This design was run with a modified .lib file in place of the original IHP SG13G2 PDK's. Gate delays, capacitances and power were changed (see the excerpt below), so these are not the results of the original IHP SG13G2. The PDK's .lef, .gds and wire RC files are unchanged.

**config.mk**
```make
export PLATFORM = ihp-sg13g2
export DESIGN_NAME = prefetch_cache_control
export DESIGN_NICKNAME = d
export VERILOG_FILES = /design/src/rtl/cache_pkg.sv /design/src/rtl/prefetch_cache_control.sv
export SDC_FILE = /design/constraint.sdc
export NUM_CORES = 1
export LEC_CHECK = 0
export BUFFER_PORTS_ARGS = -buffer_cell sg13g2_buf_4
export CELL_PAD_IN_SITES_DETAIL_PLACEMENT = 1
export CELL_PAD_IN_SITES_GLOBAL_PLACEMENT = 1
export CORE_AREA = 35 35 98 101
export CTS_CLUSTER_DIAMETER = 120
export DETAILED_ROUTE_END_ITERATION = 16
export DIE_AREA = 0 0 133 136
export GPL_ROUTABILITY_DRIVEN = 0
export LIB_FILES = /design/modified/sg13g2_stdcell_typ_1p20V_25C.lib
export MAX_ROUTING_LAYER = Metal4
export PLACE_DENSITY = 0.58
export SLEW_MARGIN = 10
export SYNTH_ARGS = -nofsm -noshare
export SYNTH_HDL_FRONTEND = slang
export SYNTH_SLANG_ARGS = --single-unit
```
**constraint.sdc**
```tcl
create_clock -name clk -period 1.6 [get_ports clk]
set_clock_uncertainty 0.15 [all_clocks]
set_input_delay 0.16 -clock clk [delete_from_list [all_inputs] [get_ports clk]]
set_output_delay 0.16 -clock clk [all_outputs]
set_load 0.02 [all_outputs]
```
**src/rtl/cache_pkg.sv**
```systemverilog
`default_nettype none
// ============================================================================
// Module  : cache_pkg
// Brief   : Shared state encoding and datapath select codes for the prefetch cache.
// Revision: 1.0
// ============================================================================
package cache_pkg;

    typedef enum logic [2:0] {
        ST_IDLE     = 3'd0,
        ST_CHECK    = 3'd1,
        ST_WB       = 3'd2,
        ST_FETCH    = 3'd3,
        ST_PF_CHECK = 3'd4,
        ST_PF_WB    = 3'd5,
        ST_PF_FILL  = 3'd6
    } state_t;

    localparam logic [1:0] DIN_PMEM = 2'b00;
    localparam logic [1:0] DIN_CPU  = 2'b01;
    localparam logic [1:0] DIN_PF   = 2'b11;

    localparam logic [1:0] WE_NONE  = 2'b00;
    localparam logic [1:0] WE_LINE  = 2'b01;
    localparam logic [1:0] WE_BYTE  = 2'b10;

endpackage
`default_nettype wire

```
**src/rtl/prefetch_cache_control.sv**
```systemverilog
`default_nettype none
// ============================================================================
// Module  : prefetch_cache_control
// Brief   : Control FSM for the 2-way prefetch cache; CPU traffic beats prefetch.
// Revision: 1.0
// ============================================================================
module prefetch_cache_control
    import cache_pkg::*;
#(
    parameter bit PF_ENABLE = 1'b1
) (
    input  logic       clk,
    input  logic       rst,
    input  logic       mem_read,
    input  logic       mem_write,
    output logic       mem_resp,
    output logic       pmem_read,
    output logic       pmem_write,
    input  logic       pmem_resp,
    input  logic       prefetch_ready,
    output logic       pf_ack,
    input  logic       miss,
    input  logic       way,
    input  logic       dirty_out,
    output logic [1:0] data_in_sel,
    output logic       pmem_addr_sel,
    output logic [1:0] wr_en_data_0_sel,
    output logic [1:0] wr_en_data_1_sel,
    output logic       dirty_in,
    output logic       valid_in,
    output logic       ld_dirty_0,
    output logic       ld_dirty_1,
    output logic       ld_valid_0,
    output logic       ld_valid_1,
    output logic       ld_tag_0,
    output logic       ld_tag_1,
    output logic       ld_lru,
    output logic       index_sel,
    output logic       tag_sel
);

    state_t     r_state;
    state_t     w_state_next;
    logic [1:0] w_we;
    logic       w_ld_dirty;
    logic       w_ld_valid;
    logic       w_ld_tag;

    always_ff @(posedge clk) begin
        if (rst) begin
            r_state <= ST_IDLE;
        end else begin
            r_state <= w_state_next;
        end
    end

    always_comb begin
        w_state_next  = r_state;
        mem_resp      = 1'b0;
        pmem_read     = 1'b0;
        pmem_write    = 1'b0;
        pf_ack        = 1'b0;
        data_in_sel   = DIN_PMEM;
        pmem_addr_sel = 1'b0;
        dirty_in      = 1'b0;
        valid_in      = 1'b0;
        ld_lru        = 1'b0;
        index_sel     = 1'b0;
        tag_sel       = 1'b0;
        w_we          = WE_NONE;
        w_ld_dirty    = 1'b0;
        w_ld_valid    = 1'b0;
        w_ld_tag      = 1'b0;

        case (r_state)
            ST_IDLE: begin
                if (mem_read || mem_write) begin
                    w_state_next = ST_CHECK;
                end else if (PF_ENABLE && prefetch_ready) begin
                    w_state_next = ST_PF_CHECK;
                end
            end

            ST_CHECK: begin
                if (!(mem_read || mem_write)) begin
                    w_state_next = ST_IDLE;
                end else if (!miss) begin
                    mem_resp     = 1'b1;
                    ld_lru       = 1'b1;
                    w_state_next = ST_IDLE;
                    // Write wins when both request lines are up.
                    if (mem_write) begin
                        data_in_sel = DIN_CPU;
                        w_we        = WE_BYTE;
                        w_ld_dirty  = 1'b1;
                        dirty_in    = 1'b1;
                    end
                end else begin
                    w_state_next = dirty_out ? ST_WB : ST_FETCH;
                end
            end

            ST_WB: begin
                pmem_write = 1'b1;
                if (pmem_resp) begin
                    w_state_next = ST_FETCH;
                end
            end

            ST_FETCH: begin
                pmem_read     = 1'b1;
                pmem_addr_sel = 1'b1;
                if (pmem_resp) begin
                    data_in_sel  = DIN_PMEM;
                    w_we         = WE_LINE;
                    w_ld_tag     = 1'b1;
                    w_ld_valid   = 1'b1;
                    valid_in     = 1'b1;
                    w_ld_dirty   = 1'b1;
                    w_state_next = ST_CHECK;
                end
            end

            ST_PF_CHECK: begin
                index_sel = 1'b1;
                tag_sel   = 1'b1;
                if (!miss) begin
                    pf_ack       = 1'b1;
                    w_state_next = ST_IDLE;
                end else begin
                    w_state_next = dirty_out ? ST_PF_WB : ST_PF_FILL;
                end
            end

            ST_PF_WB: begin
                index_sel  = 1'b1;
                pmem_write = 1'b1;
                if (pmem_resp) begin
                    w_state_next = ST_PF_FILL;
                end
            end

            ST_PF_FILL: begin
                // No LRU update: the prefetched line remains the next victim.
                index_sel    = 1'b1;
                tag_sel      = 1'b1;
                data_in_sel  = DIN_PF;
                w_we         = WE_LINE;
                w_ld_tag     = 1'b1;
                w_ld_valid   = 1'b1;
                valid_in     = 1'b1;
                w_ld_dirty   = 1'b1;
                pf_ack       = 1'b1;
                w_state_next = ST_IDLE;
            end

            default: begin
                w_state_next = ST_IDLE;
            end
        endcase
    end

    assign wr_en_data_0_sel = way ? WE_NONE : w_we;
    assign wr_en_data_1_sel = way ? w_we    : WE_NONE;
    assign ld_dirty_0       = w_ld_dirty & ~way;
    assign ld_dirty_1       = w_ld_dirty &  way;
    assign ld_valid_0       = w_ld_valid & ~way;
    assign ld_valid_1       = w_ld_valid &  way;
    assign ld_tag_0         = w_ld_tag   & ~way;
    assign ld_tag_1         = w_ld_tag   &  way;

endmodule
`default_nettype wire
```
**ihp-sg13g2_excerpts/config.mk**
```make
# Excerpt of ihp-sg13g2/config.mk
# A value set with ?= is a default, which the design's own settings replace.
export DONT_USE_CELLS += \
sg13g2_lgcp_1 \
sg13g2_sighold \
sg13g2_slgcp_1 \
sg13g2_dfrbp_2
export IO_PLACER_V ?= Metal2
export IO_PLACER_H ?= Metal3
export CORE_MARGIN ?= 17.5
export PLACE_DENSITY ?= 0.65
export MIN_ROUTING_LAYER    ?= Metal2
export MAX_ROUTING_LAYER    ?= Metal5
```
**ihp-sg13g2_excerpts/tech.lef**
```lef
# Excerpt of ihp-sg13g2/lef/sg13g2_tech.lef
LAYER Metal1
  TYPE ROUTING ;
  DIRECTION HORIZONTAL ;
  PITCH 0.42 ;
  WIDTH 0.16 ;
END Metal1
LAYER Metal2
  TYPE ROUTING ;
  DIRECTION VERTICAL ;
  PITCH 0.48 ;
  WIDTH 0.20 ;
END Metal2
LAYER Metal3
  TYPE ROUTING ;
  DIRECTION HORIZONTAL ;
  PITCH 0.42 ;
  WIDTH 0.20 ;
END Metal3
LAYER Metal4
  TYPE ROUTING ;
  DIRECTION VERTICAL ;
  PITCH 0.48 ;
  WIDTH 0.20 ;
END Metal4
LAYER Metal5
  TYPE ROUTING ;
  DIRECTION HORIZONTAL ;
  PITCH 0.42 ;
  WIDTH 0.20 ;
END Metal5
# Excerpt of ihp-sg13g2/lef/sg13g2_stdcell.lef
SITE CoreSite
  CLASS CORE ;
  SIZE 0.48 BY 3.78 ;
END CoreSite
```
**ihp-sg13g2_excerpts/setRC.tcl**
```tcl
# Excerpt of ihp-sg13g2/setRC.tcl
# Resistance in kohm and capacitance in pF, per um of wire. Final timing uses extracted values instead.
set_layer_rc -layer Metal2 -resistance 2.53519E-03 -capacitance 1.69121E-04
set_layer_rc -layer Metal3 -resistance 1.54329E-03 -capacitance 1.82832E-04
set_layer_rc -layer Metal4 -resistance 6.31424E-04 -capacitance 1.66454E-04
set_layer_rc -layer Metal5 -resistance 6.84051E-04 -capacitance 8.57431E-05
set_wire_rc -signal -resistance 2.07259E-03 -capacitance 1.73072E-04
set_wire_rc -clock -resistance 2.48603E-03 -capacitance 1.44812E-04
```
**ihp-sg13g2_excerpts/modified/cells.lib**
```liberty
/* Modified .lib (not the original IHP SG13G2 values) */
/* An excerpt, not the whole library; the values are the modified ones that the flow read. It holds,
   for a selection of cell families, the type with the most instances after synthesis of run 1. Some
   cells of the worst setup path after synthesis of run 1 are included. Some of that path's arcs
   have their delay table, with only the index points near the path's slews and loads. Where several
   tables fit an arc's edges, the slowest sets its delay; tables that set no delay on this path are
   left out. Further tables are examples, with their first few index points only. Other cells,
   attributes and tables are omitted. */
/* /design/modified/sg13g2_stdcell_typ_1p20V_25C.lib (modified) */
library (sg13g2_stdcell_typ_1p20V_25C) {
  delay_model : table_lookup;
  capacitive_load_unit (1,pf);
  leakage_power_unit : "1pW";
  time_unit : "1ns";
  voltage_unit : "1V";
  input_threshold_pct_fall : 50;
  input_threshold_pct_rise : 50;
  nom_voltage : 1.2;
  output_threshold_pct_fall : 50;
  output_threshold_pct_rise : 50;
  slew_lower_threshold_pct_fall : 20;
  slew_lower_threshold_pct_rise : 20;
  slew_upper_threshold_pct_fall : 80;
  slew_upper_threshold_pct_rise : 80;
  power_lut_template (POWER_7x7ds1) {
    variable_1 : input_transition_time;
    variable_2 : total_output_net_capacitance;
  }
  lu_table_template (TIMING_DELAY_7x7ds1) {
    variable_1 : input_net_transition;
    variable_2 : total_output_net_capacitance;
  }
  power_lut_template (passive_POWER_7x1ds1) {
    variable_1 : input_transition_time;
  }
  cell (sg13g2_a21oi_1) {
    area : 9.072;
    cell_leakage_power : 64.1071;
    pin (Y) {
      direction : "output";
      function : "!((A1*A2)+B1)";
    }
    pin (A1) {
      direction : "input";
      capacitance : 0.00274267;
    }
    pin (A2) {
      direction : "input";
      capacitance : 0.00277504;
    }
    pin (B1) {
      direction : "input";
      capacitance : 0.00261924;
    }
  }
  cell (sg13g2_a21oi_2) {
    area : 14.5152;
    pin (Y) {
      direction : "output";
      function : "!((A1*A2)+B1)";
      timing () {
        related_pin : "B1";
        timing_sense : negative_unate;
        timing_type : combinational;
        when : "(A1 * !A2)";
        cell_fall (TIMING_DELAY_7x7ds1) {
          index_1 ("0.174, 0.3294, 0.6408");
          index_2 ("0.001, 0.0468");
          values ( \
            "0.0383413, 0.118874", \
            "0.0479571, 0.158484", \
            "0.0608154, 0.21667" \
          );
        }
      }
    }
    pin (A1) {
      direction : "input";
      capacitance : 0.00528987;
    }
    pin (A2) {
      direction : "input";
      capacitance : 0.00553305;
    }
    pin (B1) {
      direction : "input";
      capacitance : 0.0051325;
    }
  }
  cell (sg13g2_and2_1) {
    area : 9.072;
    cell_leakage_power : 127.977;
    pin (X) {
      direction : "output";
      function : "(A*B)";
      timing () {
        related_pin : "A";
        timing_sense : positive_unate;
        timing_type : combinational;
        cell_rise (TIMING_DELAY_7x7ds1) {
          index_1 ("0.0186, 0.0966, 0.174");
          index_2 ("0.001, 0.0234, 0.039");
          values ( \
            "0.0815459, 0.166151, 0.219906", \
            "0.121139, 0.206941, 0.260603", \
            "0.147122, 0.23394, 0.287879" \
          );
        }
      }
      internal_power () {
        related_pin : "B";
        rise_power (POWER_7x7ds1) {
          index_1 ("0.0186, 0.0966, 0.174");
          index_2 ("0.001, 0.0234");
          values ( \
            "0.00731058, 0.00768711", \
            "0.00707993, 0.00741699", \
            "0.00703792, 0.00731889" \
          );
        }
      }
    }
    pin (A) {
      direction : "input";
      capacitance : 0.00254256;
    }
    pin (B) {
      direction : "input";
      capacitance : 0.00253612;
    }
  }
  cell (sg13g2_buf_1) {
    area : 7.2576;
    cell_leakage_power : 66.1902;
    pin (X) {
      direction : "output";
      function : "A";
      timing () {
        related_pin : "A";
        timing_sense : positive_unate;
        timing_type : combinational;
        cell_rise (TIMING_DELAY_7x7ds1) {
          index_1 ("0.174, 0.3294");
          index_2 ("0.001, 0.0234, 0.039");
          values ( \
            "0.121432, 0.199811, 0.250781", \
            "0.155502, 0.237164, 0.288038" \
          );
        }
      }
      internal_power () {
        related_pin : "A";
        rise_power (POWER_7x7ds1) {
          index_1 ("0.0186, 0.0966");
          index_2 ("0.001, 0.0234");
          values ( \
            "0.00411438, 0.00440958", \
            "0.003919, 0.00416096" \
          );
        }
      }
    }
    pin (A) {
      direction : "input";
      capacitance : 0.00210495;
    }
  }
  cell (sg13g2_buf_16) {
    area : 45.36;
    pin (X) {
      direction : "output";
      function : "A";
      timing () {
        related_pin : "A";
        timing_sense : positive_unate;
        timing_type : combinational;
        cell_rise (TIMING_DELAY_7x7ds1) {
          index_1 ("0.0186, 0.0966");
          index_2 ("0.001, 0.3744, 0.624");
          values ( \
            "0.0654844, 0.152032, 0.203584", \
            "0.109524, 0.197468, 0.24891" \
          );
        }
      }
    }
    pin (A) {
      direction : "input";
      capacitance : 0.0158564;
    }
  }
  cell (sg13g2_dfrbpq_1) {
    area : 48.9888;
    cell_leakage_power : 331.835;
    pin (Q) {
      direction : "output";
      function : "IQ";
      timing () {
        related_pin : "CLK";
        timing_sense : non_unate;
        timing_type : rising_edge;
        cell_rise (TIMING_DELAY_7x7ds1) {
          index_1 ("0.0186, 0.0966");
          index_2 ("0.001, 0.0234");
          values ( \
            "0.140681, 0.1994", \
            "0.174495, 0.233732" \
          );
        }
      }
    }
    pin (CLK) {
      direction : "input";
      capacitance : 0.0034898;
      internal_power () {
        rise_power (passive_POWER_7x1ds1) {
          index_1 ("0.0186, 0.0966, 0.174");
          values ( \
            "0.0142504, 0.013752, 0.0137861" \
          );
        }
      }
    }
    pin (D) {
      direction : "input";
      capacitance : 0.00178872;
    }
    pin (RESET_B) {
      direction : "input";
      capacitance : 0.00640919;
    }
    ff (IQ,IQN) {
      clear : "RESET_B'";
      clocked_on : "CLK";
      next_state : "D";
    }
  }
  cell (sg13g2_inv_1) {
    area : 5.4432;
    cell_leakage_power : 61.7431;
    pin (Y) {
      direction : "output";
      function : "!(A)";
      timing () {
        related_pin : "A";
        timing_sense : negative_unate;
        timing_type : combinational;
        cell_rise (TIMING_DELAY_7x7ds1) {
          index_1 ("0.0186, 0.0966, 0.174");
          index_2 ("0.001, 0.0234");
          values ( \
            "0.0176856, 0.0730113", \
            "0.0342567, 0.109546", \
            "0.042535, 0.138486" \
          );
        }
      }
    }
    pin (A) {
      direction : "input";
      capacitance : 0.00286745;
    }
  }
  cell (sg13g2_nand3b_1) {
    area : 12.7008;
    cell_leakage_power : 75.3334;
    pin (Y) {
      direction : "output";
      function : "!(!A_N*B*C)";
      timing () {
        related_pin : "A_N";
        timing_sense : positive_unate;
        timing_type : combinational;
        cell_rise (TIMING_DELAY_7x7ds1) {
          index_1 ("0.0186, 0.0966, 0.174");
          index_2 ("0.001, 0.0234, 0.039");
          values ( \
            "0.0411809, 0.089625, 0.122124", \
            "0.0662602, 0.115179, 0.147788", \
            "0.0821873, 0.131437, 0.164089" \
          );
        }
      }
    }
    pin (A_N) {
      direction : "input";
      capacitance : 0.00195585;
    }
    pin (B) {
      direction : "input";
      capacitance : 0.00261632;
    }
    pin (C) {
      direction : "input";
      capacitance : 0.00263106;
    }
  }
  cell (sg13g2_nor2_1) {
    area : 7.2576;
    cell_leakage_power : 50.5833;
    pin (Y) {
      direction : "output";
      function : "!(A+B)";
    }
    pin (A) {
      direction : "input";
      capacitance : 0.00343597;
    }
    pin (B) {
      direction : "input";
      capacitance : 0.00329854;
    }
  }
  cell (sg13g2_nor2b_2) {
    area : 12.7008;
    pin (Y) {
      direction : "output";
      function : "!(A+!B_N)";
      timing () {
        related_pin : "A";
        timing_sense : negative_unate;
        timing_type : combinational;
        cell_rise (TIMING_DELAY_7x7ds1) {
          index_1 ("0.0186, 0.0966, 0.174");
          index_2 ("0.001, 0.0468");
          values ( \
            "0.0433179, 0.235354", \
            "0.0723405, 0.285163", \
            "0.0870015, 0.332509" \
          );
        }
      }
      timing () {
        related_pin : "B_N";
        timing_sense : positive_unate;
        timing_type : combinational;
        cell_rise (TIMING_DELAY_7x7ds1) {
          index_1 ("0.0186, 0.0966, 0.174, 0.3294");
          index_2 ("0.001, 0.0468");
          values ( \
            "0.110766, 0.301715", \
            "0.164383, 0.355499", \
            "0.19998, 0.392214", \
            "0.252243, 0.446732" \
          );
        }
      }
    }
    pin (A) {
      direction : "input";
      capacitance : 0.00640896;
    }
    pin (B_N) {
      direction : "input";
      capacitance : 0.00302893;
    }
  }
  cell (sg13g2_o21ai_1) {
    area : 9.072;
    cell_leakage_power : 67.1192;
    pin (Y) {
      direction : "output";
      function : "!((A1+A2)*B1)";
      timing () {
        related_pin : "A1";
        timing_sense : negative_unate;
        timing_type : combinational;
        cell_rise (TIMING_DELAY_7x7ds1) {
          index_1 ("0.0186, 0.0966");
          index_2 ("0.001, 0.0234, 0.039");
          values ( \
            "0.0568153, 0.190083, 0.281336", \
            "0.0810461, 0.217627, 0.309121" \
          );
        }
      }
    }
    pin (A1) {
      direction : "input";
      capacitance : 0.00380985;
    }
    pin (A2) {
      direction : "input";
      capacitance : 0.00377488;
    }
    pin (B1) {
      direction : "input";
      capacitance : 0.00362688;
    }
  }
  cell (sg13g2_or2_1) {
    area : 9.072;
    cell_leakage_power : 94.2139;
    pin (X) {
      direction : "output";
      function : "(A+B)";
      timing () {
        related_pin : "A";
        timing_sense : positive_unate;
        timing_type : combinational;
        cell_rise (TIMING_DELAY_7x7ds1) {
          index_1 ("0.0186, 0.0966, 0.174");
          index_2 ("0.001, 0.0234, 0.039");
          values ( \
            "0.0462207, 0.10032, 0.135935", \
            "0.0766949, 0.131223, 0.166881", \
            "0.0963475, 0.151588, 0.187213" \
          );
        }
      }
    }
    pin (A) {
      direction : "input";
      capacitance : 0.00293781;
    }
    pin (B) {
      direction : "input";
      capacitance : 0.00273357;
    }
  }
  cell (sg13g2_tiehi) {
    area : 7.2576;
    cell_leakage_power : 28.4524;
    pin (L_HI) {
      direction : "output";
      function : "1";
    }
  }
}
```
Results with the modified .lib:
### Word level (Yosys, flattened, before mapping)

Cells that the tools add are included.

| operators by class | value |
|---|---|
| add/sub/neg operators | 0 |
| $mul | 0 |
| divide/modulo/power cells | 0 |
| $lt $le $gt $ge | 0 |
| equality and inequality tests | 10 |
| shifts and indexed selects | 0 |
| mux-type cells | 37 |
| bitwise gates (word level) | 5 |
| reductions and logical operators | 6 |

Operators by type and width:

| cell | number |
|---|---|
| $mux 3 | 6 |
| $pmux 3 s6 | 1 |
| $mux 1 | 17 |
| $mux 2 | 8 |
| $eq 3x3->1 const B | 3 |
| $eq 3x2->1 const B | 2 |
| $ne 2x2->1 const B | 3 |
| $pmux 2 s3 | 1 |
| $and 1x1->1 | 4 |
| $pmux 1 s2 | 2 |
| $pmux 2 s2 | 1 |
| $reduce_and 4->1 | 1 |
| $reduce_or 2->1 | 2 |
| $eq 3x1->1 const B | 1 |
| $logic_not 3->1 | 1 |
| $ne 3x3->1 const B | 1 |
| $pmux 1 s3 | 1 |
| $reduce_or 3->1 | 1 |
| $logic_or 1x1->1 | 1 |
| $not 1->1 | 1 |

| word-level totals | value |
|---|---|
| register bits after elaboration | 3 |
| bits in latches | 0 |
| memory bits (writable) | 0 |
| bits in read-only memories | 0 |
| input port bits | 9 |
| output and inout port bits | 22 |
| word-level logic and storage cells | 59 |
| memories kept | 0 |

### Longest topological paths before layout

Gate-level depths: netlist of run 1.

| depth | value |
|---|---|
| word-level depth | 5 |
| gate-level depth with buffers | 6 |
| mapped depth without buffers | 5 |

### Worst setup path before layout of run 1

No wires, ideal clock.

| timing path | value |
|---|---|
| kind | reg2out |
| start | reg r_state[2] |
| end | out ld_valid_0 |
| arrival time | 1.265 ns |
| data required time | 1.290 ns |
| setup slack | 0.025 ns |
| stages on the path, launching flop included | 7 |
| path buffers | 2 |
| path through | dfrbpq_1 > buf_16 > nor2b_2 > a21oi_2 > nor2b_2 > nor2b_2 > buf_1 |

| on the way | value |
|---|---|
| cells in the longest elaborated chain, start to end | 3 |
| elaborated cells between the ends (all ways) | 4 |
| classes of those cells | 2 x eq/ne; 1 x mux; 1 x bitwise |

RTL lines:

| item | RTL line | text |
|---|---|---|
| start: declaration | prefetch_cache_control.sv:42 | `state_t r_state;` |
| start signal: assignment | prefetch_cache_control.sv:53 | `r_state <= w_state_next;` |
| $eq 3x3->1 or $eq 3x2->1 (tied branches) | n/a |  |
| $pmux 1 s2 (*) | n/a |  |
| net valid_in | prefetch_cache_control.sv:30 | `output logic valid_in,` |
| $and 1x1->1 (*) | prefetch_cache_control.sv:167 | `assign ld_valid_0 = w_ld_valid & ~way;` |
| end: declaration | prefetch_cache_control.sv:33 | `output logic ld_valid_0,` |

Mark *: on every way through the listed nets, which the timed path passes. The rest lies on a longest branch.

### Worst setup path in the final report of run 1

| timing path | value |
|---|---|
| start | reg r_state[0] |
| end | out ld_dirty_0 |

| on the way | value |
|---|---|
| cells in the longest elaborated chain, start to end | 3 |
| elaborated cells between the ends (all ways) | 5 |
| classes of those cells | 3 x eq/ne; 1 x mux; 1 x bitwise |

RTL lines:

| item | RTL line | text |
|---|---|---|
| $eq 3x3->1 (tied with other cells) | prefetch_cache_control.sv:75 | `case (r_state)` |
| $pmux 1 s3 (*) | prefetch_cache_control.sv:75 |  |
| $and 1x1->1 (*) | prefetch_cache_control.sv:165 | `assign ld_dirty_0 = w_ld_dirty & ~way;` |
| end: declaration | prefetch_cache_control.sv:31 | `output logic ld_dirty_0,` |

Mark *: on every way between the ends. The rest lies on a longest branch, timed or not.

### Cells and area after synthesis of run 1, for the excerpt's cell types

Cells by type:

| cell | number | area (um^2) |
|---|---|---|
| and2_1 | 9 | 81.6 |
| buf_1 | 7 | 50.8 |
| nor2_1 | 7 | 50.8 |
| nor2b_2 | 6 | 76.2 |
| o21ai_1 | 5 | 45.4 |
| dfrbpq_1 | 3 | 147.0 |
| a21oi_1 | 3 | 27.2 |
| or2_1 | 3 | 27.2 |
| nand3b_1 | 2 | 25.4 |
| inv_1 | 2 | 10.9 |
| buf_16 | 1 | 45.4 |
| a21oi_2 | 1 | 14.5 |
| tiehi | 1 | 7.3 |
| types not in the excerpt (9) | 17 | 170.5 |
| total | 67 | 780.1 |

### Worst setup path after synthesis of run 1, arc by arc

No wires, ideal clock.

| launch | value |
|---|---|
| kind | reg2out |
| launch clock arrival | 0.0000 ns |

Arc by arc:

| cell | arc | transitions | input slew (ns) | fanout | output load (pF) | arc delay (ns) | output arrival (ns) |
|---|---|---|---|---|---|---|---|
| dfrbpq_1 | CLK -> Q | rise -> rise | 0.0000 | 1 | 0.0161 | 0.1722 | 0.1722 |
| buf_16 | A -> X | rise -> rise | 0.0677 | 10 | 0.0354 | 0.1012 | 0.2734 |
| nor2b_2 | B_N -> Y | rise -> rise | 0.0292 | 5 | 0.0332 | 0.2524 | 0.5258 |
| a21oi_2 | B1 -> Y | rise -> fall | 0.2171 | 1 | 0.0062 | 0.0512 | 0.5770 |
| nor2b_2 | A -> Y | fall -> rise | 0.0493 | 4 | 0.0296 | 0.1800 | 0.7570 |
| nor2b_2 | B_N -> Y | rise -> rise | 0.1983 | 4 | 0.0272 | 0.3183 | 1.0752 |
| buf_1 | A -> X | rise -> rise | 0.1832 | 1 | 0.0200 | 0.1901 | 1.2654 |

| at the end point | value |
|---|---|
| arrival time | 1.2654 ns |
| data required time | 1.2900 ns |
| setup slack | 0.0246 ns |

Results with the modified .lib:
==> impl_metrics.json, run 1 <==
{
  "layout_commonest_cell": "buf_4",
  "postPlaceCellArea_um2": 1156,
  "final_area_um2": 1228,
  "via_count": 504,
  "ctsHtreeMaxLevel": 1,
  "cts_sinks": 3,
  "hp-start": "rst",
  "cts_made_buffers": 3,
  "hold_path_depth": 2,
  "yosysSeqAreaShare_pct": 18.84,
  "period_minus_slack_ns": 1.526,
  "cts.reportedPaths.clkPinSlew_ns": 0.04,
  "num-nets-final": 113,
  "drt_iter0_markers": 15,
  "regToRegEndpoint": "r_state[0]",
  "fin_crit_sh_pct": 95.37,
  "start_util_pct": 20.52,
  "first_global_vias": 540,
  "clk_path_buf_depth": 2,
  "combPwrFrac_pct": 50.8,
  "grt_usage_pct": 2.907,
  "antenna_found_initial": 0,
  "reg2reg_depth": 6,
  "layout_common_cells": "buf_4, and2_1, buf_1",
  "drive_above_1_share_pct": 42.72,
  "slew_headroom_pct": 91.57,
  "r2r_slack_ns": 0.25,
  "worstSkewPairLatency_ns": 0.16,
  "p_sw_w": 0.0001829,
  "rows": 16,
  "grt_pass1_wl_um": 3981,
  "antenna_left": 0,
  "dp_hpwl_um": 2553,
  "syn_inst": 67,
  "cts_tree": "built",
  "hold_path.class": "primary input to register",
  "reg_top3": "r_state (3)",
  "end_kind": "output port",
  "setup_viol": 0,
  "fp.coreArea_um2": 3803,
  "arrival_ns": 1.22,
  "ys_seq_elements": 3,
  "seq_power_share_pct": 35.6,
  "die_x_um": 133,
  "largest_reg_flops": 3,
  "crit_required_ns": 1.29,
  "cts-root-buf": "buf_2",
  "power_density_nw_per_um2": 414.5,
  "dr.pass1.iters": 2,
  "p_leak_nw": 80.89,
  "switching_share_pct": 35.93,
  "top_register": "r_state",
  "path_class": "register to output port",
  "viasPerCell": 4.893,
  "wl_per_cell_um": 27.73,
  "io_buffers": 30,
  "worstMarginPinSlew_ns": 0.2113,
  "p_clk_share_pct": 13.6,
  "n_tap_cell": 0,
  "cp-start-kind": "register",
  "die_y_um": 136,
  "wl_um": 2856,
  "fmax_ghz": 0.6553,
  "final_hold_viol_count": 0,
  "reg2reg_from": "r_state[2]",
  "status": "finished, final reports clean",
  "synth_area_um2": 780.2,
  "die_area_um2": 18090,
  "post_synth.cell_area_avg_um2": 11.64,
  "drc": 0,
  "internal_power_w": 0.0003261,
  "final-max-slew-violation-count": 0,
  "n_antenna_cell": 0,
  "grt_max_degree": 8,
  "hold_buffers": 0,
  "yosysWarningCount": 1,
  "ir_worst_vdd_mv": 7.955,
  "final_util_pct": 32.30,
  "area_growth_syn_to_layout_pct": 57.44,
  "fin_hold_ws_ns": 0.01735,
  "gr-total-overflow": 0,
  "ios": 31,
  "maxCapViolCount": 0,
  "fanout_violations": 0,
  "path_max_fanout": 7,
  "ys_types": 22,
  "whs_endpoint": "r_state[0]"
}
[worst max-delay path by stage]
stage / endpoint / slack [ns] / from / cells past startpoint
3_5_place_dp: ld_dirty_0 / 0.18 / r_state[0] / 6
4_1_cts: ld_dirty_0 / 0.05 / r_state[0] / 6
3_3_place_gp: r_state[0] / 0.20 / r_state[2] / 6
6_report: ld_dirty_0 / 0.07 / r_state[0] / 6
5_1_grt: ld_dirty_0 / -0.007 / r_state[0] / 6
2_1_floorplan: ld_valid_0 / 0.02 / r_state[2] / 6
[metrics by stage]
stage / total power [W] / setup slack (ns) / instances / setup TNS [ns]
2_1_floorplan: 0.0003586 / 0.02465 / 69 / 0
3_3_place_gp: 0.0004436 / 0.1960 / 95 / 0
3_5_place_dp: 0.0004421 / 0.1790 / 95 / 0
4_1_cts: 0.0005146 / 0.04668 / 99 / 0
5_1_grt: 0.0005458 / -0.006967 / 103 / -0.006967
6_report: 0.0005091 / 0.07405 / 103 / 0
[cells in the mapped netlist, drive strengths merged]
cell     n  share of area (%)
nand3    1                1.2
inv      2                1.4
nand2b   2                2.3
nor2b   10                 14
or2      3                3.5
a21oi    4                5.3
nor3     5                6.7
nand3b   2                3.3
tiehi    1               0.93
nand2    1               0.93
buf      9                 14
nor2     7                6.5
and2    10                 12
o21ai    5                5.8
a22oi    2                2.8
dfrbpq   3                 19
[layer usage]
layer   vias to the layer above  GRT usage (%)  routed length (um)
Metal1                      282              -                   -
Metal2                      222          4.817                1338
Metal3                        0          3.674                1517
Metal4                        0              0                   0
Metal5                        -              -                   0
[power groups by stage]
stage	combinational, W	sequential (W)	clock [W]
6_report	0.000259	0.000181	0.0000690
5_1_grt	0.000285	0.000185	0.0000759
4_1_cts	0.000262	0.000182	0.0000710
3_5_place_dp	0.000261	0.000181	0
3_3_place_gp	0.000262	0.000182	0
2_1_floorplan	0.000184	0.000175	0
[worst max-delay path, cell delays in order, from the launching register on]
cell and delay [ns]:
dfrbpq_2 0.20, nor2b_2 0.20, and2_1 0.16, and2_2 0.15, nor2b_2 0.17, or2_1 0.07, buf_4 0.11
[what timing repair did]
| item | 4_1_cts | 5_1_grt |
|---|---|---|
| setup endpoints to repair | 1 | 1 |
| gates resized for setup | 1 | 0 |
| pin swaps | 0 | 2 |
| setup buffers | 0 | 4 |
[final cells by class]
type / instances / area, um^2
Fill cell: 305 / 2575
Multi-Input combinational cell: 52 / 504.4
Timing Repair Buffer: 39 / 500.8
Sequential cell: 3 / 148.8
Clock buffer: 4 / 41.73
Tie cell: 3 / 21.77
Inverter: 2 / 10.89
[cell families (layout without fill, tap and decap cells)]
kind of cell | Yosys count | count (layout) | share of synthesized area [%]
other | 1 | 3 | 0.9303
AND/OR/NAND/NOR | 41 | 41 | 50.70
flip-flops | 3 | 3 | 18.84
buffers and inverters | 11 | 45 | 15.58
AO/OA/AOI/OAI | 11 | 11 | 13.95
No activity file was read; power rests on OpenSTA's default activity.
==> inputs of run 2 (changes only) <==
clock period = 1.5 ns   (was 1.6 ns; I/O delays follow)
Results with the modified .lib:
==> impl_metrics.json, run 2 (same netlist as run 1, synthesis figures left out) <==
{
  "fanout_violations": 0,
  "r2r_slack_ns": 0.19,
  "dr.pass1.iters": 3,
  "worstSkewPairLatency_ns": 0.17,
  "hold_path.class": "primary input to register",
  "cts_sinks": 3,
  "path_max_fanout": 3,
  "finalSetupTns_ns": 0,
  "layout_commonest_cell": "buf_4",
  "setup_viol": 0,
  "worstMarginPinSlew_ns": 0.1968,
  "place_inst": 94,
  "hold_buffers": 0,
  "grt_pass1_wl_um": 4104,
  "startpoint": "r_state[0]",
  "rows": 16,
  "end_kind": "output port",
  "clk_path_buf_depth": 2,
  "path_class": "register to output port",
  "power_density_nw_per_um2": 435.3,
  "cp-start-kind": "register",
  "p_leak_nw": 78.98,
  "reg2reg_from": "r_state[2]",
  "fin_cells": 110,
  "drc": 0,
  "wl_per_cell_um": 27.03,
  "io_buffers": 30,
  "grt_usage_pct": 3.022,
  "slew_headroom_pct": 92.15,
  "via_count": 526,
  "gr-total-overflow": 0,
  "maxCapViolCount": 0,
  "area_growth_syn_to_layout_pct": 65.58,
  "antenna_left": 0,
  "fillers": 306,
  "ir_worst_vdd_mv": 2.976,
  "fmax_ghz": 0.7013,
  "n_antenna_cell": 0,
  "die_y_um": 136,
  "drt_iter0_markers": 17,
  "seq_power_share_pct": 33.8,
  "viasPerCell": 4.782,
  "regToRegEndpoint": "r_state[0]",
  "wl_metal4_um": 5,
  "wl_metal3_um": 1439,
  "layout_common_cells": "buf_4, buf_1, and2_1",
  "crit_required_ns": 1.20,
  "final_hold_viol_count": 0,
  "fin_hold_ws_ns": 0.002271,
  "cts-root-buf": "buf_2",
  "final_util_pct": 33.97,
  "ios": 31,
  "status": "finished, final reports clean",
  "start_util_pct": 20.52,
  "grt_max_degree": 9,
  "combPwrFrac_pct": 52.7,
  "arrival_ns": 1.13,
  "antenna_found_initial": 0,
  "wl_metal2_um": 1528,
  "reg2reg_depth": 6,
  "cts_tree": "built",
  "dp_hpwl_um": 2530,
  "p_sw_w": 0.0002029,
  "fp.coreArea_um2": 3803,
  "endpoint": "ld_dirty_0",
  "cts.reportedPaths.clkPinSlew_ns": 0.04,
  "period_minus_slack_ns": 1.426,
  "ctsHtreeMaxLevel": 1,
  "switching_share_pct": 36.08,
  "final-max-slew-violation-count": 0,
  "p_total_w": 0.0005624,
  "largest_reg_flops": 3,
  "drive_above_1_share_pct": 41.82,
  "reg_top3": "r_state (3)",
  "die_area_um2": 18090,
  "cts_made_buffers": 3,
  "top_register": "r_state",
  "die_x_um": 133,
  "fin_crit_sh_pct": 95.05,
  "first_global_vias": 575,
  "p_clk_share_pct": 13.4,
  "wl_um": 2973,
  "internal_power_w": 0.0003594,
  "n_tap_cell": 0,
  "num-nets-final": 120
}
run 2: changes by cell type in the layout (fill, tap and decap cells not counted), sizes merged:
| cell | before | now |
|---|---|---|
| buf | 43 | 50 |
run 2: worst max-delay path, cell delays in order, from the launching register on:
cell and delay, ns:
dfrbpq_2 0.17, nor2b_2 0.17, and2_1 0.14, and2_2 0.14, nor2b_2 0.16, or2_1 0.09, buf_8 0.09
run 2: worst min-delay path by stage:
stage | from | end | slack, ns | cells after the start
2_1_floorplan | rst | r_state[0] | 0.06 | 1
3_3_place_gp | rst | r_state[0] | 0.18 | 2
3_5_place_dp | rst | r_state[0] | 0.18 | 2
4_1_cts | rst | r_state[0] | 0.0003 | 2
5_1_grt | rst | r_state[0] | 0.0005 | 2
6_report | rst | r_state[0] | 0.002 | 2
run 2: timing repair:
item / CTS / global route
gates resized for setup: 1 / 2
endpoints found under the setup margin: 5 / 7
setup buffers: 5 / 7
pin swaps: 2 / 2
run 2: routing by layer:
layer	up-vias	track usage (%)	part of all wire [%]
Metal5	-	-	0
Metal4	0	0	0.17
Metal3	2	3.733	48
Metal2	228	5.122	51
Metal1	296	-	-
run 2: power groups by stage:
stage,clock network [W],logic [W],registers (W)
floorplan,0,0.000197,0.000188
global placement,0,0.000279,0.000193
detailed placement,0,0.000277,0.000194
CTS,0.0000773,0.000286,0.000194
global route,0.0000827,0.000327,0.000193
finish,0.0000755,0.000297,0.000190
run 2: final cells by class:
| class | count | area, um^2 | area share (%) |
|---|---|---|---|
| Inverter | 2 | 10.89 | 0.8427 |
| Timing Repair Buffer | 46 | 562.5 | 43.54 |
| Sequential cell | 3 | 150.6 | 11.66 |
| Tie cell | 3 | 21.77 | 1.685 |
| Multi-Input combinational cell | 52 | 504.4 | 39.05 |
| Clock buffer | 4 | 41.73 | 3.230 |
run 2: through the flow:
stage | setup WS (ns) | cell area (um^2)
floorplan | -0.03068 | 800.2
detailed placement | 0.1260 | 1150
global placement | 0.1510 | 1150
global route | -0.008542 | 1292
CTS | 0.01227 | 1230
finish | 0.07418 | 1292
==> inputs of run 3 (changes only) <==
CORE_AREA = 20 20 83 86   (was 35 35 98 101)
DIE_AREA = 0 0 103 106   (was 0 0 133 136)
Results with the modified .lib:
==> impl_metrics.json, run 3 (same netlist as run 1, synthesis figures left out) <==
{
  "status": "finished, final reports clean",
  "arrival_ns": 1.15,
  "final-max-slew-violation-count": 0,
  "gr-total-overflow": 0,
  "cp-start-kind": "register",
  "die_y_um": 106,
  "n_antenna_cell": 0,
  "reg2reg_depth": 6,
  "final_hold_viol_count": 0,
  "io_buffers": 30,
  "path_max_fanout": 3,
  "crit_cells": 6,
  "grt_pass1_wl_um": 3585,
  "worstMarginPinSlew_ns": 0.2001,
  "cts_made_buffers": 3,
  "num-nets-final": 117,
  "ios": 31,
  "ir_worst_vdd_mv": 1.367,
  "wl_um": 2368,
  "top_register": "r_state",
  "die_x_um": 103,
  "endpoint": "ld_dirty_0",
  "worstSkewPairLatency_ns": 0.16,
  "worstPathCellList": "nor2b_2 > and2_1 > and2_2 > nor2b_2 > or2_1 > buf_8",
  "cts_sinks": 3,
  "drt_iter0_markers": 13,
  "reg2reg_from": "r_state[0]",
  "setup_viol": 0,
  "p_leak_nw": 78.93,
  "power_density_nw_per_um2": 430.1,
  "startpoint": "r_state[0]",
  "fp.coreArea_um2": 3774,
  "dr.pass1.iters": 3,
  "cts-root-buf": "buf_2",
  "reg_top3": "r_state (3)",
  "r2r_slack_ns": 0.24,
  "slowest_delay_ns": 0.18,
  "drive_above_1_share_pct": 44.86,
  "maxCapViolCount": 0,
  "antenna_found_initial": 0,
  "start_util_pct": 20.67,
  "crit_top_cell": "nor2b_2",
  "grt_max_degree": 9,
  "clk_path_buf_depth": 2,
  "end_kind": "output port",
  "largest_reg_flops": 3,
  "dp_hpwl_um": 2034,
  "ctsHtreeMaxLevel": 1,
  "fillers": 295,
  "cp_num_buf_inv": 1,
  "n_tap_cell": 0,
  "cts_tree": "built",
  "p_total_w": 0.0005556,
  "fin_crit_sh_pct": 96.56,
  "cts.reportedPaths.clkPinSlew_ns": 0.04,
  "via_count": 518,
  "first_global_vias": 586,
  "crit_family": "simple AND/OR/NAND/NOR gates",
  "fmax_ghz": 0.6904,
  "hold_path.class": "primary input to register",
  "slew_headroom_pct": 92.02,
  "crit_required_ns": 1.20,
  "postPlaceCellArea_um2": 1165,
  "final_area_um2": 1292,
  "area_growth_syn_to_layout_pct": 65.58,
  "layout_common_cells": "buf_4, buf_1, and2_1",
  "die_area_um2": 10920,
  "layout_commonest_cell": "buf_4",
  "wl_metal2_um": 1296,
  "regToRegEndpoint": "r_state[0]",
  "rows": 16,
  "grt_usage_pct": 4.277,
  "path_class": "register to output port",
  "rsz0062_at_grt": "true",
  "cp_slowest_cell": "nor2b_2",
  "wl_per_cell_um": 22.13,
  "drc": 0,
  "period_minus_slack_ns": 1.448,
  "wl_metal4_um": 5,
  "fanout_violations": 0,
  "wl_metal3_um": 1067,
  "viasPerCell": 4.841,
  "antenna_left": 0
}
[run 3: timing repair]
action | CTS | global route
hold buffers | 1 | 0
hold endpoints to repair | 1 | 0
pin swaps | 1 | 2
endpoints found under the setup margin | 4 | 7
resized for setup | 1 | 5
setup buffers | 3 | 3
[run 3: worst min-delay path by stage]
stage	slack (ns)	end	cells past startpoint	startpoint
3_5_place_dp	0.18	r_state[0]	2	rst
5_1_grt	0.18	r_state[2]	5	pmem_resp
4_1_cts	0.16	r_state[2]	5	pmem_resp
3_3_place_gp	0.18	r_state[0]	2	rst
2_1_floorplan	0.06	r_state[0]	1	rst
6_report	0.17	r_state[2]	5	pmem_resp
[run 3: per-layer routing]
metal / GRT usage (%) / vias to the layer above / part of all wire (%)
Metal2: 7.448 / 227 / 55
Metal1: - / 289 / -
Metal4: 0 / 0 / 0.21
Metal5: - / - / 0
Metal3: 5.069 / 2 / 45
[run 3: through the flow]
step / util (%) / worst slack (ns) / std cells / TNS, ns / hold slack [ns]
after floorplan: - / -0.03068 / 69 / -0.06137 / 0.06314
after global placement: 30.87 / 0.1670 / 96 / 0 / 0.1766
after detailed placement: 30.87 / 0.1588 / 96 / 0 / 0.1775
after CTS: 33.03 / 0.01101 / 104 / 0 / 0.1636
after global routing: 34.23 / -0.01524 / 107 / -0.03560 / 0.1841
final: 34.23 / 0.05163 / 107 / 0 / 0.1684
[run 3: power breakdown]
part / total (W) / switching, W / internal (W)
clock network: 0.0000745 / 0.0000292 / 0.0000452
registers: 0.000189 / 0.0000116 / 0.000178
logic: 0.000292 / 0.000156 / 0.000136
total: 0.000556 / 0.000197 / 0.000359
[run 3: tightest hold or removal path, cell delays in order]
cell and delay, ns:
buf_4 0.09, nor2b_2 0.05, nand2_1 0.03, o21ai_1 0.04, and2_1 0.09
[run 3: layout make-up]
cell class	instances	area, um^2	share of cell area, %
Clock buffer	4	41.73	3.230
Inverter	2	10.89	0.8427
Timing Repair Buffer	43	560.7	43.40
Tie cell	3	21.77	1.685
Multi-Input combinational cell	52	506.2	39.19
Sequential cell	3	150.6	11.66
